==> src/rtl/adder32_bist_pkg.sv <==
// Shared types and constants for the 32-bit adder BIST controller.
// Corner-vector tables are only consumed when ADDER32_BIST_CORNER_EN is defined.
package adder32_bist_pkg;

  typedef enum logic [1:0] {
    IDLE  = 2'd0,
    RUN   = 2'd1,
    DRAIN = 2'd2,
    DONE  = 2'd3
  } state_t;

  // x^32 + x^22 + x^2 + x + 1, right-shifting Galois form
  localparam logic [31:0] LFSR_TAPS = 32'h8020_0003;

  localparam int LAT_MIN = 1;
  localparam int LAT_MAX = 4;

  localparam int NUM_CORNERS = 4;
  localparam logic [0:3][31:0] CORNER_A   = '{32'hFFFF_FFFF, 32'hFFFF_FFFF, 32'h0000_0000, 32'hAAAA_AAAA};
  localparam logic [0:3][31:0] CORNER_B   = '{32'h0000_0000, 32'hFFFF_FFFF, 32'h0000_0000, 32'h5555_5555};
  localparam logic [0:3]       CORNER_CIN = 4'b1101;

  function automatic logic [31:0] lfsr_next(input logic [31:0] cur);
    return {1'b0, cur[31:1]} ^ (cur[0] ? LFSR_TAPS : 32'h0);
  endfunction

endpackage

==> src/rtl/adder32_bist_lfsr.sv <==
// 32-bit Galois LFSR with step enable; a zero seed is replaced by 1 so the
// register can never lock up in the all-zero state.
module adder32_bist_lfsr
  import adder32_bist_pkg::*;
#(
  parameter logic [31:0] SEED = 32'h0000_0001
) (
  input  logic        clk,
  input  logic        rst_n,
  input  logic        step,
  output logic [31:0] value
);

  localparam logic [31:0] SEED_EFF = (SEED == 32'h0) ? 32'h0000_0001 : SEED;

  // NOTE: sequential state uses non-blocking assignments so every register
  // samples the pre-edge values of its neighbours.
  always_ff @(posedge clk or negedge rst_n) begin
    if (!rst_n) begin
      value <= SEED_EFF;
    end else if (step) begin
      value <= lfsr_next(value);
    end
  end

endmodule

==> src/rtl/adder32_bist_ctrl.sv <==
// BIST driver/checker for the registered 32-bit adder: issues LFSR operands,
// tracks expected {cout,s} through a LAT-deep delay line and scores results.
// Optional: ADDER32_BIST_CORNER_EN prepends four fixed corner vectors per run.
module adder32_bist_ctrl
  import adder32_bist_pkg::*;
#(
  parameter int          LAT    = 2,
  parameter int          CNT_W  = 16,
  parameter logic [31:0] SEED_A = 32'h1234_5678,
  parameter logic [31:0] SEED_B = 32'h8765_4321
) (
  input  logic             CLK,
  input  logic             RESET_N,
  input  logic             start,
  input  logic [CNT_W-1:0] num_vectors,
  output logic [0:31]      dut_a,
  output logic [0:31]      dut_b,
  output logic             dut_cin,
  input  logic [0:31]      dut_s,
  input  logic             dut_cout,
  output logic             busy,
  output logic             done,
  output logic             pass,
  output logic [CNT_W-1:0] err_count,
  output logic [CNT_W-1:0] first_err_idx
);

  if (LAT < LAT_MIN || LAT > LAT_MAX) begin : g_bad_lat
    $error("adder32_bist_ctrl: LAT out of range");
  end

  typedef struct packed {
    logic             valid;
    logic [CNT_W-1:0] idx;
    logic [32:0]      exp;
  } entry_t;

  localparam logic [CNT_W-1:0] ALL_ONES = '1;

  state_t           state, state_next;
  logic [CNT_W-1:0] num_q, issue_idx;
  logic [2:0]       drain_cnt;
  logic [31:0]      a_q, b_q;
  logic             cin_q;
  logic [31:0]      lfsr_a, lfsr_b;
  logic             accept, issue, drain_exit, lfsr_step;
  logic [31:0]      vec_a, vec_b;
  logic             vec_cin, corner_sel;
  logic [32:0]      vec_exp;
  entry_t           line [LAT];
  entry_t           tail;
  logic             cmp_fail;
  logic [CNT_W-1:0] err_next;

  adder32_bist_lfsr #(.SEED(SEED_A)) u_lfsr_a (
    .clk  (CLK),
    .rst_n(RESET_N),
    .step (lfsr_step),
    .value(lfsr_a)
  );

  adder32_bist_lfsr #(.SEED(SEED_B)) u_lfsr_b (
    .clk  (CLK),
    .rst_n(RESET_N),
    .step (lfsr_step),
    .value(lfsr_b)
  );

  always_ff @(posedge CLK or negedge RESET_N) begin
    if (!RESET_N) state <= IDLE;
    else          state <= state_next;
  end

  // NOTE: every always_comb output gets a default first, so no branch can
  // leave a value unassigned and infer a latch.
  always_comb begin
    state_next = state;
    accept     = 1'b0;
    issue      = 1'b0;
    drain_exit = 1'b0;
    case (state)
      IDLE, DONE: begin
        if (start) begin
          accept     = 1'b1;
          state_next = (num_vectors == '0) ? DONE : RUN;
        end
      end
      RUN: begin
        issue = 1'b1;
        if (issue_idx == num_q - CNT_W'(1)) state_next = DRAIN;
      end
      DRAIN: begin
        if (drain_cnt == 3'(LAT - 1)) begin
          drain_exit = 1'b1;
          state_next = DONE;
        end
      end
      default: state_next = IDLE;
    endcase
  end

  always_comb begin
`ifdef ADDER32_BIST_CORNER_EN
    corner_sel = (issue_idx < CNT_W'(NUM_CORNERS));
    vec_a      = corner_sel ? CORNER_A[issue_idx[1:0]]   : lfsr_a;
    vec_b      = corner_sel ? CORNER_B[issue_idx[1:0]]   : lfsr_b;
    vec_cin    = corner_sel ? CORNER_CIN[issue_idx[1:0]] : issue_idx[0];
`else
    corner_sel = 1'b0;
    vec_a      = lfsr_a;
    vec_b      = lfsr_b;
    vec_cin    = issue_idx[0];
`endif
    vec_exp    = {1'b0, vec_a} + {1'b0, vec_b} + {32'h0, vec_cin};
    lfsr_step  = issue && !corner_sel;
  end

  // The tail entry lines up with the adder output sampled at this edge.
  assign tail     = line[LAT-1];
  assign cmp_fail = tail.valid && ({dut_cout, dut_s} != tail.exp);
  assign err_next = (cmp_fail && err_count != ALL_ONES) ? err_count + CNT_W'(1) : err_count;

  always_ff @(posedge CLK or negedge RESET_N) begin
    if (!RESET_N) begin
      num_q         <= '0;
      issue_idx     <= '0;
      drain_cnt     <= '0;
      a_q           <= '0;
      b_q           <= '0;
      cin_q         <= 1'b0;
      pass          <= 1'b0;
      err_count     <= '0;
      first_err_idx <= ALL_ONES;
      // NOTE: the delay line is only LAT entries, so whole entries are reset;
      // strictly only the valid bits need it.
      for (int i = 0; i < LAT; i++) line[i] <= '0;
    end else begin
      if (accept) begin
        num_q     <= num_vectors;
        issue_idx <= '0;
      end else if (issue) begin
        issue_idx <= issue_idx + CNT_W'(1);
      end

      if (issue) begin
        a_q   <= vec_a;
        b_q   <= vec_b;
        cin_q <= vec_cin;
      end

      drain_cnt <= (state == DRAIN) ? drain_cnt + 3'd1 : 3'd0;

      line[0] <= '{valid: issue, idx: issue_idx, exp: vec_exp};
      for (int i = 1; i < LAT; i++) line[i] <= line[i-1];

      if (accept) begin
        err_count     <= '0;
        first_err_idx <= ALL_ONES;
      end else begin
        err_count <= err_next;
        if (cmp_fail && first_err_idx == ALL_ONES) first_err_idx <= tail.idx;
      end

      // err_next already includes a compare landing on the exit edge.
      if (accept)          pass <= (num_vectors == '0);
      else if (drain_exit) pass <= (err_next == '0);
    end
  end

  assign dut_a   = a_q;
  assign dut_b   = b_q;
  assign dut_cin = cin_q;
  assign busy    = (state == RUN) || (state == DRAIN);
  assign done    = (state == DONE);

endmodule
==> config.mk <==
export PLATFORM = asap7
export DESIGN_NAME = adder32_bist_ctrl
export DESIGN_NICKNAME = d
export VERILOG_FILES = /design/src/rtl/adder32_bist_pkg.sv /design/src/rtl/adder32_bist_lfsr.sv /design/src/rtl/adder32_bist_ctrl.sv
export SDC_FILE = /design/constraint.sdc
export NUM_CORES = 1
export LEC_CHECK = 0
export ABC_AREA = 1
export BUFFER_PORTS_ARGS = -buffer_cell BUFx2_ASAP7_75t_R
export CAP_MARGIN = 20
export CORE_ASPECT_RATIO = 1.4
export CORE_MARGIN = 1.5
export CORE_UTILIZATION = 35
export CORNER = BC
export CTS_BUF_LIST = BUFx8_ASAP7_75t_R
export DETAILED_ROUTE_END_ITERATION = 8
export GPL_ROUTABILITY_DRIVEN = 0
export SYNTH_ARGS = -nofsm -noshare
export SYNTH_HDL_FRONTEND = slang
export SYNTH_SLANG_ARGS = --single-unit
==> constraint.sdc <==
# times in ps, capacitances in fF
create_clock -name CLK -period 310 [get_ports CLK]
set_clock_uncertainty 10 [all_clocks]
set_input_delay 62 -clock CLK [delete_from_list [all_inputs] [get_ports CLK]]
set_output_delay 62 -clock CLK [all_outputs]
set_load 1 [all_outputs]
Word-level counts from Yosys, hierarchy flattened
Cells that the tools add are included.
{"block": "classes", "addsub": 6, "n_eq_ne": 11, "n_mux": 21, "n_bitwise": 2, "n_reduce_logical": 12}
{"op": "$mux 16", "n": 6}
{"op": "$mux 32", "n": 2}
{"op": "$xor 31x32->32", "n": 2}
{"op": "$add 32x32->33", "n": 1}
{"op": "$add 33x1->33", "n": 1}
{"op": "$ne 33x33->1", "n": 1}
{"op": "$add 16x1->16 const B", "n": 2}
{"op": "$logic_not 16->1", "n": 2}
{"op": "$eq 16x16->1", "n": 1}
{"op": "$eq 16x16->1 const B", "n": 1}
{"op": "$ne 16x16->1 const B", "n": 1}
{"op": "$sub 16x1->16 const B", "n": 1}
{"op": "$mux 2", "n": 4}
{"op": "$mux 1", "n": 7}
{"op": "$ne 2x2->1 const B", "n": 3}
{"op": "$pmux 2 s3", "n": 1}
{"op": "$reduce_bool 2->1", "n": 3}
{"op": "$eq 2x2->1 const B", "n": 2}
{"op": "$add 3x1->3 const B", "n": 1}
{"op": "$eq 3x1->1 const B", "n": 1}
{"op": "$logic_and 1x1->1", "n": 3}
{"op": "$mux 3", "n": 1}
{"op": "$reduce_and 3->1", "n": 1}
{"op": "$eq 2x1->1 const B", "n": 1}
{"op": "other kinds (3)", "n": 3}
{"block": "totals", "register_bits": 299, "input_bits": 52, "output_inout_bits": 100, "wordCells": 70}

Depth between registers and ports, before layout
{"block": "depth", "word_depth": 7, "depth_mapped": 15, "depth_no_buf": 14}

Hierarchy
From an unflattened synthesis, not the netlist that was laid out.
{"block": "hier_totals", "hier_cells": 1573, "hier_area_um2": 228.090}
{"mod": "adder32_bist_ctrl", "instances": 1, "cells_per_inst": 1295, "area_per_inst_um2": 186.653, "seq_area_each_um2": 89.084}
{"mod": "adder32_bist_lfsr", "instances": 2, "cells_per_inst": 139, "area_per_inst_um2": 20.718, "seq_area_each_um2": 12.131}

Worst setup path before layout
Ideal clock, no wire load.
{"block": "synth_timing", "path_type": "register to register", "start": "reg issue_idx[0]", "end": "reg line[74] (netlist bit)", "setup_ps": 14.7, "arrival_ps": 276.1, "required_time_ps": 285.3, "slack_ps": 9.2, "stages_incl_launch_ff": 14, "path_buffers": 0, "synth_period_minus_slack_ps": 300.8, "path_cell_list": "DFFASRHQNx1 > INVx1 > FAx1 > INVx1 > FAx1 > INVx1 > AO21x1 > AO21x1 > AO21x1 > AOI21x1 > NOR2x1 > OAI21x1 > NAND2x1 > XOR2x2"}
{"block": "synth_via", "elab_chain_cells": 1}
{"item": "from (decl)", "line": "adder32_bist_ctrl.sv:41", "source": "logic [CNT_W-1:0] num_q, issue_idx;"}
{"item": "from (signal assigned)", "line": "adder32_bist_ctrl.sv:142", "source": "issue_idx <= issue_idx + CNT_W'(1);"}
{"item": "$add 33x1->33", "line": "adder32_bist_ctrl.sv:114", "source": "vec_exp = {1'b0, vec_a} + {1'b0, vec_b} + {32'h0, vec_cin};"}
{"item": "named net vec_exp[24]", "line": "adder32_bist_ctrl.sv:49", "source": "logic [32:0] vec_exp;"}
{"item": "to (decl)", "line": "adder32_bist_ctrl.sv:50", "source": "entry_t line [LAT];"}
The timed path passes the listed nets, and every way through them passes these cells.
A chain may end at the register's enable or synchronous reset.

Final worst setup path
{"block": "layout_timing", "start": "reg u_lfsr_a.value[0]", "end": "reg line[74] (netlist bit)"}
{"block": "layout_via", "elab_chain_cells": 2}
{"item": "from (decl)", "line": "adder32_bist_lfsr.sv:11", "source": "output logic [31:0] value"}
{"item": "from (signal assigned)", "line": "adder32_bist_lfsr.sv:22", "source": "value <= lfsr_next(value);"}
{"item": "$add 32x32->33", "line": "adder32_bist_ctrl.sv:114"}
{"item": "$add 33x1->33", "line": "adder32_bist_ctrl.sv:114"}
{"item": "named net vec_exp[24]", "line": "adder32_bist_ctrl.sv:49"}
The timed path passes the listed nets, and every way through them passes these cells.

==> run metrics <==
layout cell share with drive strength beyond 1 approximately 26%; drc violations 0; Buf/Inv on CP 3; pwr dens between 15000 and 20000 nW/um2; Multi-input gate area about 84 um2; Final Cycle Share a little over nine tenths; vias approximately 12000; M4 WL 334 um; Adder-Cell Fraction of Synth Area 0.3998%; fill cell count approximately 2900; clock-pin slew on the worst setup and hold paths about 12 ps; Overall Power 4.635 mW; post-synthesis sequential area ratio about half; Worst-Skew Late Latency roughly 66 ps; Max-slew headroom about 39%; Die Wd ~23 um; fin. max-slew vios 0; Gate Count Post-Synth roughly 1400; CTS Buf Count 29; Max Used Layer M5; final hold violations 0; Yosys Warn Count 1; final worst path period need 296.0 ps; Synth Register Bits about 260; xor/xnor share of the synthesized area 10.16%; Ports between 150 and 200; final core utilization between 40% and 50%; vias per cell a little over 6; synth unique cells 39; Crit. End Element register; vias in the first global route 11804; CTS tree built; Site Rows about 100; largest family of logic cells by synthesized area simple AND/OR/NAND/NOR gates; Hold WS about 2.7 ps; synthesized cell area around 200 um2; M3 Routed Length ~1900 um; Tightest Hold Check Type in -> async; CTS sink cnt between 200 and 300; simple logic cell fraction of the synthesized area a little under a fifth; Crit path largest cell delay 46 ps; Avg Cell Area, Syn around 0.15 um2; WL per Instance between 1.5 and 2 um; maxcap violations 0; RSZ-0062 raised after global routing no; total gr overflow 0; outcome complete, no violations; CP Max Fanout 3; slowest CP cell DFFASRHQNx1; port buffer count 151; share of the synthesized area in the top cell type approximately half; Worst Tran Pin Value 195.5 ps; VDD IR max about 0.0056 V; Synth-to-Final Area Change 17.00%; Clock Path Buffers 3; most frequent cells in the layout DFFASRHQNx1 (264), TIEHIx1 (264), INVx1 (248), AO21x1 (188), BUFx2 (161); dominant cells by area after synthesis DFFASRHQNx1 (50%), AO21x1 (8.2%), XOR2x2 (7.3%); antenna viol nets, final 0; Setup Viol. Count Final 0; first-pass GRT wire length about 6300 um; CTS root buffer BUFx8; GR Util All Layers between 6 and 7%; area of the die 727.7 um2; register area 100.1 um2; Die Span Y 31.32 um; DRT iter0 DRCs between 200 and 300; Crit Path Class reg -> reg; initial core utilization 35.37%; post-synthesis compound-gate area fraction between 10% and 20%; CTS H-tree depth 1; Core Box Area around 570 um2; largest net degree at the start of global routing 82; Routed WL 4027 um; diode count 0; WP data arrival approximately 330 ps; setup tns final 0 ps; Yosys top cell by area DFFASRHQNx1; TritonRoute pass-1 iters 4; CP Cell Sequence INVx2 -> FAx1 -> INVx1 -> FAx1 -> INVx1 -> AO21x1 -> AO21x2 -> AO21x1 -> AOI21x1 -> NOR2x1 -> OAI21x1 -> NAND2x1 -> XOR2x2; WL M2 between 1500 and 2000 um; Fmax approximately 3400 MHz; Critical Path RT about 350 ps; HPWL Detailed 3182 um; CP top delay family compound AO/OA/AOI/OAI gates; CP startpoint kind register; LEAKAGE about 120 nW; # nets final 1854
cells in the mapped netlist, drive strengths merged:
cell type  number
NOR3            3
BUF            68
DFFASRHQN     264
OR5             2
FA              2
AOI221          1
OA21           13
NOR2          159
AND4           10
XOR2           91
OR4             3
AND2           66
AO32            6
OR3             1
OA211           2
TIEHI           1
MAJ             3
AO22            2
AND3           60
OAI21          23
INV           252
OR2             1
AO221           6
NAND3          17
AOI21          25
AO21          189
AND5            2
XNOR2          36
NAND2          75
sequential cells by signal (all words and copies together), names as in the netlist, 2 cells and up:
signal,cells
dut_a,16
state,2
err_count,16
first_err_idx,16
u_lfsr_a.value,31
line,100
num_q,16
drain_cnt,3
issue_idx,16
u_lfsr_b.value,32
dut_b,14
final cells by class:
type | instances | area share (%)
sequential | 264 | 42.65
multi-input combinational | 798 | 35.88
timing repair buffer | 191 | 6.220
tie | 264 | 4.921
inverter | 252 | 4.760
clock buffer | 35 | 2.610
tap | 208 | 2.585
clock inverter | 15 | 0.3728
cells by family (layout without fill, tap and decap cells):
| kind of cell | count (synthesis) | in the layout |
|---|---|---|
| XOR/XNOR | 127 | 127 |
| adder cells (fa/ha/maj) | 5 | 5 |
| other | 1 | 264 |
| AND/OR/NAND/NOR | 399 | 399 |
| AO/OA/AOI/OAI | 267 | 267 |
| buffers and inverters | 320 | 493 |
| flip-flops | 264 | 264 |
stage by stage:
stage | std cells | setup WS (ps) | instance area (um2)
after floorplan | 1646 | 9.184 | 212.1
after global placement | 1965 | 7.382 | 226.7
after detailed placement | 1965 | 3.883 | 226.7
after CTS | 2026 | 9.275 | 234.5
after global routing | 2027 | 0.8077 | 234.7
final | 2027 | 14.01 | 234.7
worst paths after layout:
kind                       depth (start not counted)  slack, ps              start                 to
setup / recovery                                  13         14  u_lfsr_a.value[0]           line[74]
hold reg to reg                                    1         18           line[66]           line[16]
max in group asynchronous                          3        174            RESET_N  first_err_idx[14]
hold / removal                                     2          3            RESET_N           line[14]
setup reg to reg                                  13         14  u_lfsr_a.value[0]           line[74]
min in group CLK                                   3         10    num_vectors[14]          num_q[14]
where the power goes:
part	switching [mW]	internal, mW
Clock	0.452	0.523
Sequential	0.256	1.43
Combinational	1.06	0.912
Total	1.77	2.86
routing by layer:
layer / GRT usage [%] / up-vias
M2: 15.99 / 6974
M4: 1.868 / 93
M6: 0 / 0
M5: 1.245 / 0
M7: 0 / -
M1: - / 4828
M3: 13.37 / 528
repair_timing:
item / in CTS / in global routing
hold buffers: 11 / 0
resized for setup: 0 / 3
hold endpoints to repair: 47 / 0
setup buffers: 0 / 1
setup endpoints to repair: 0 / 3
Power figures use the tool's default switching activity.
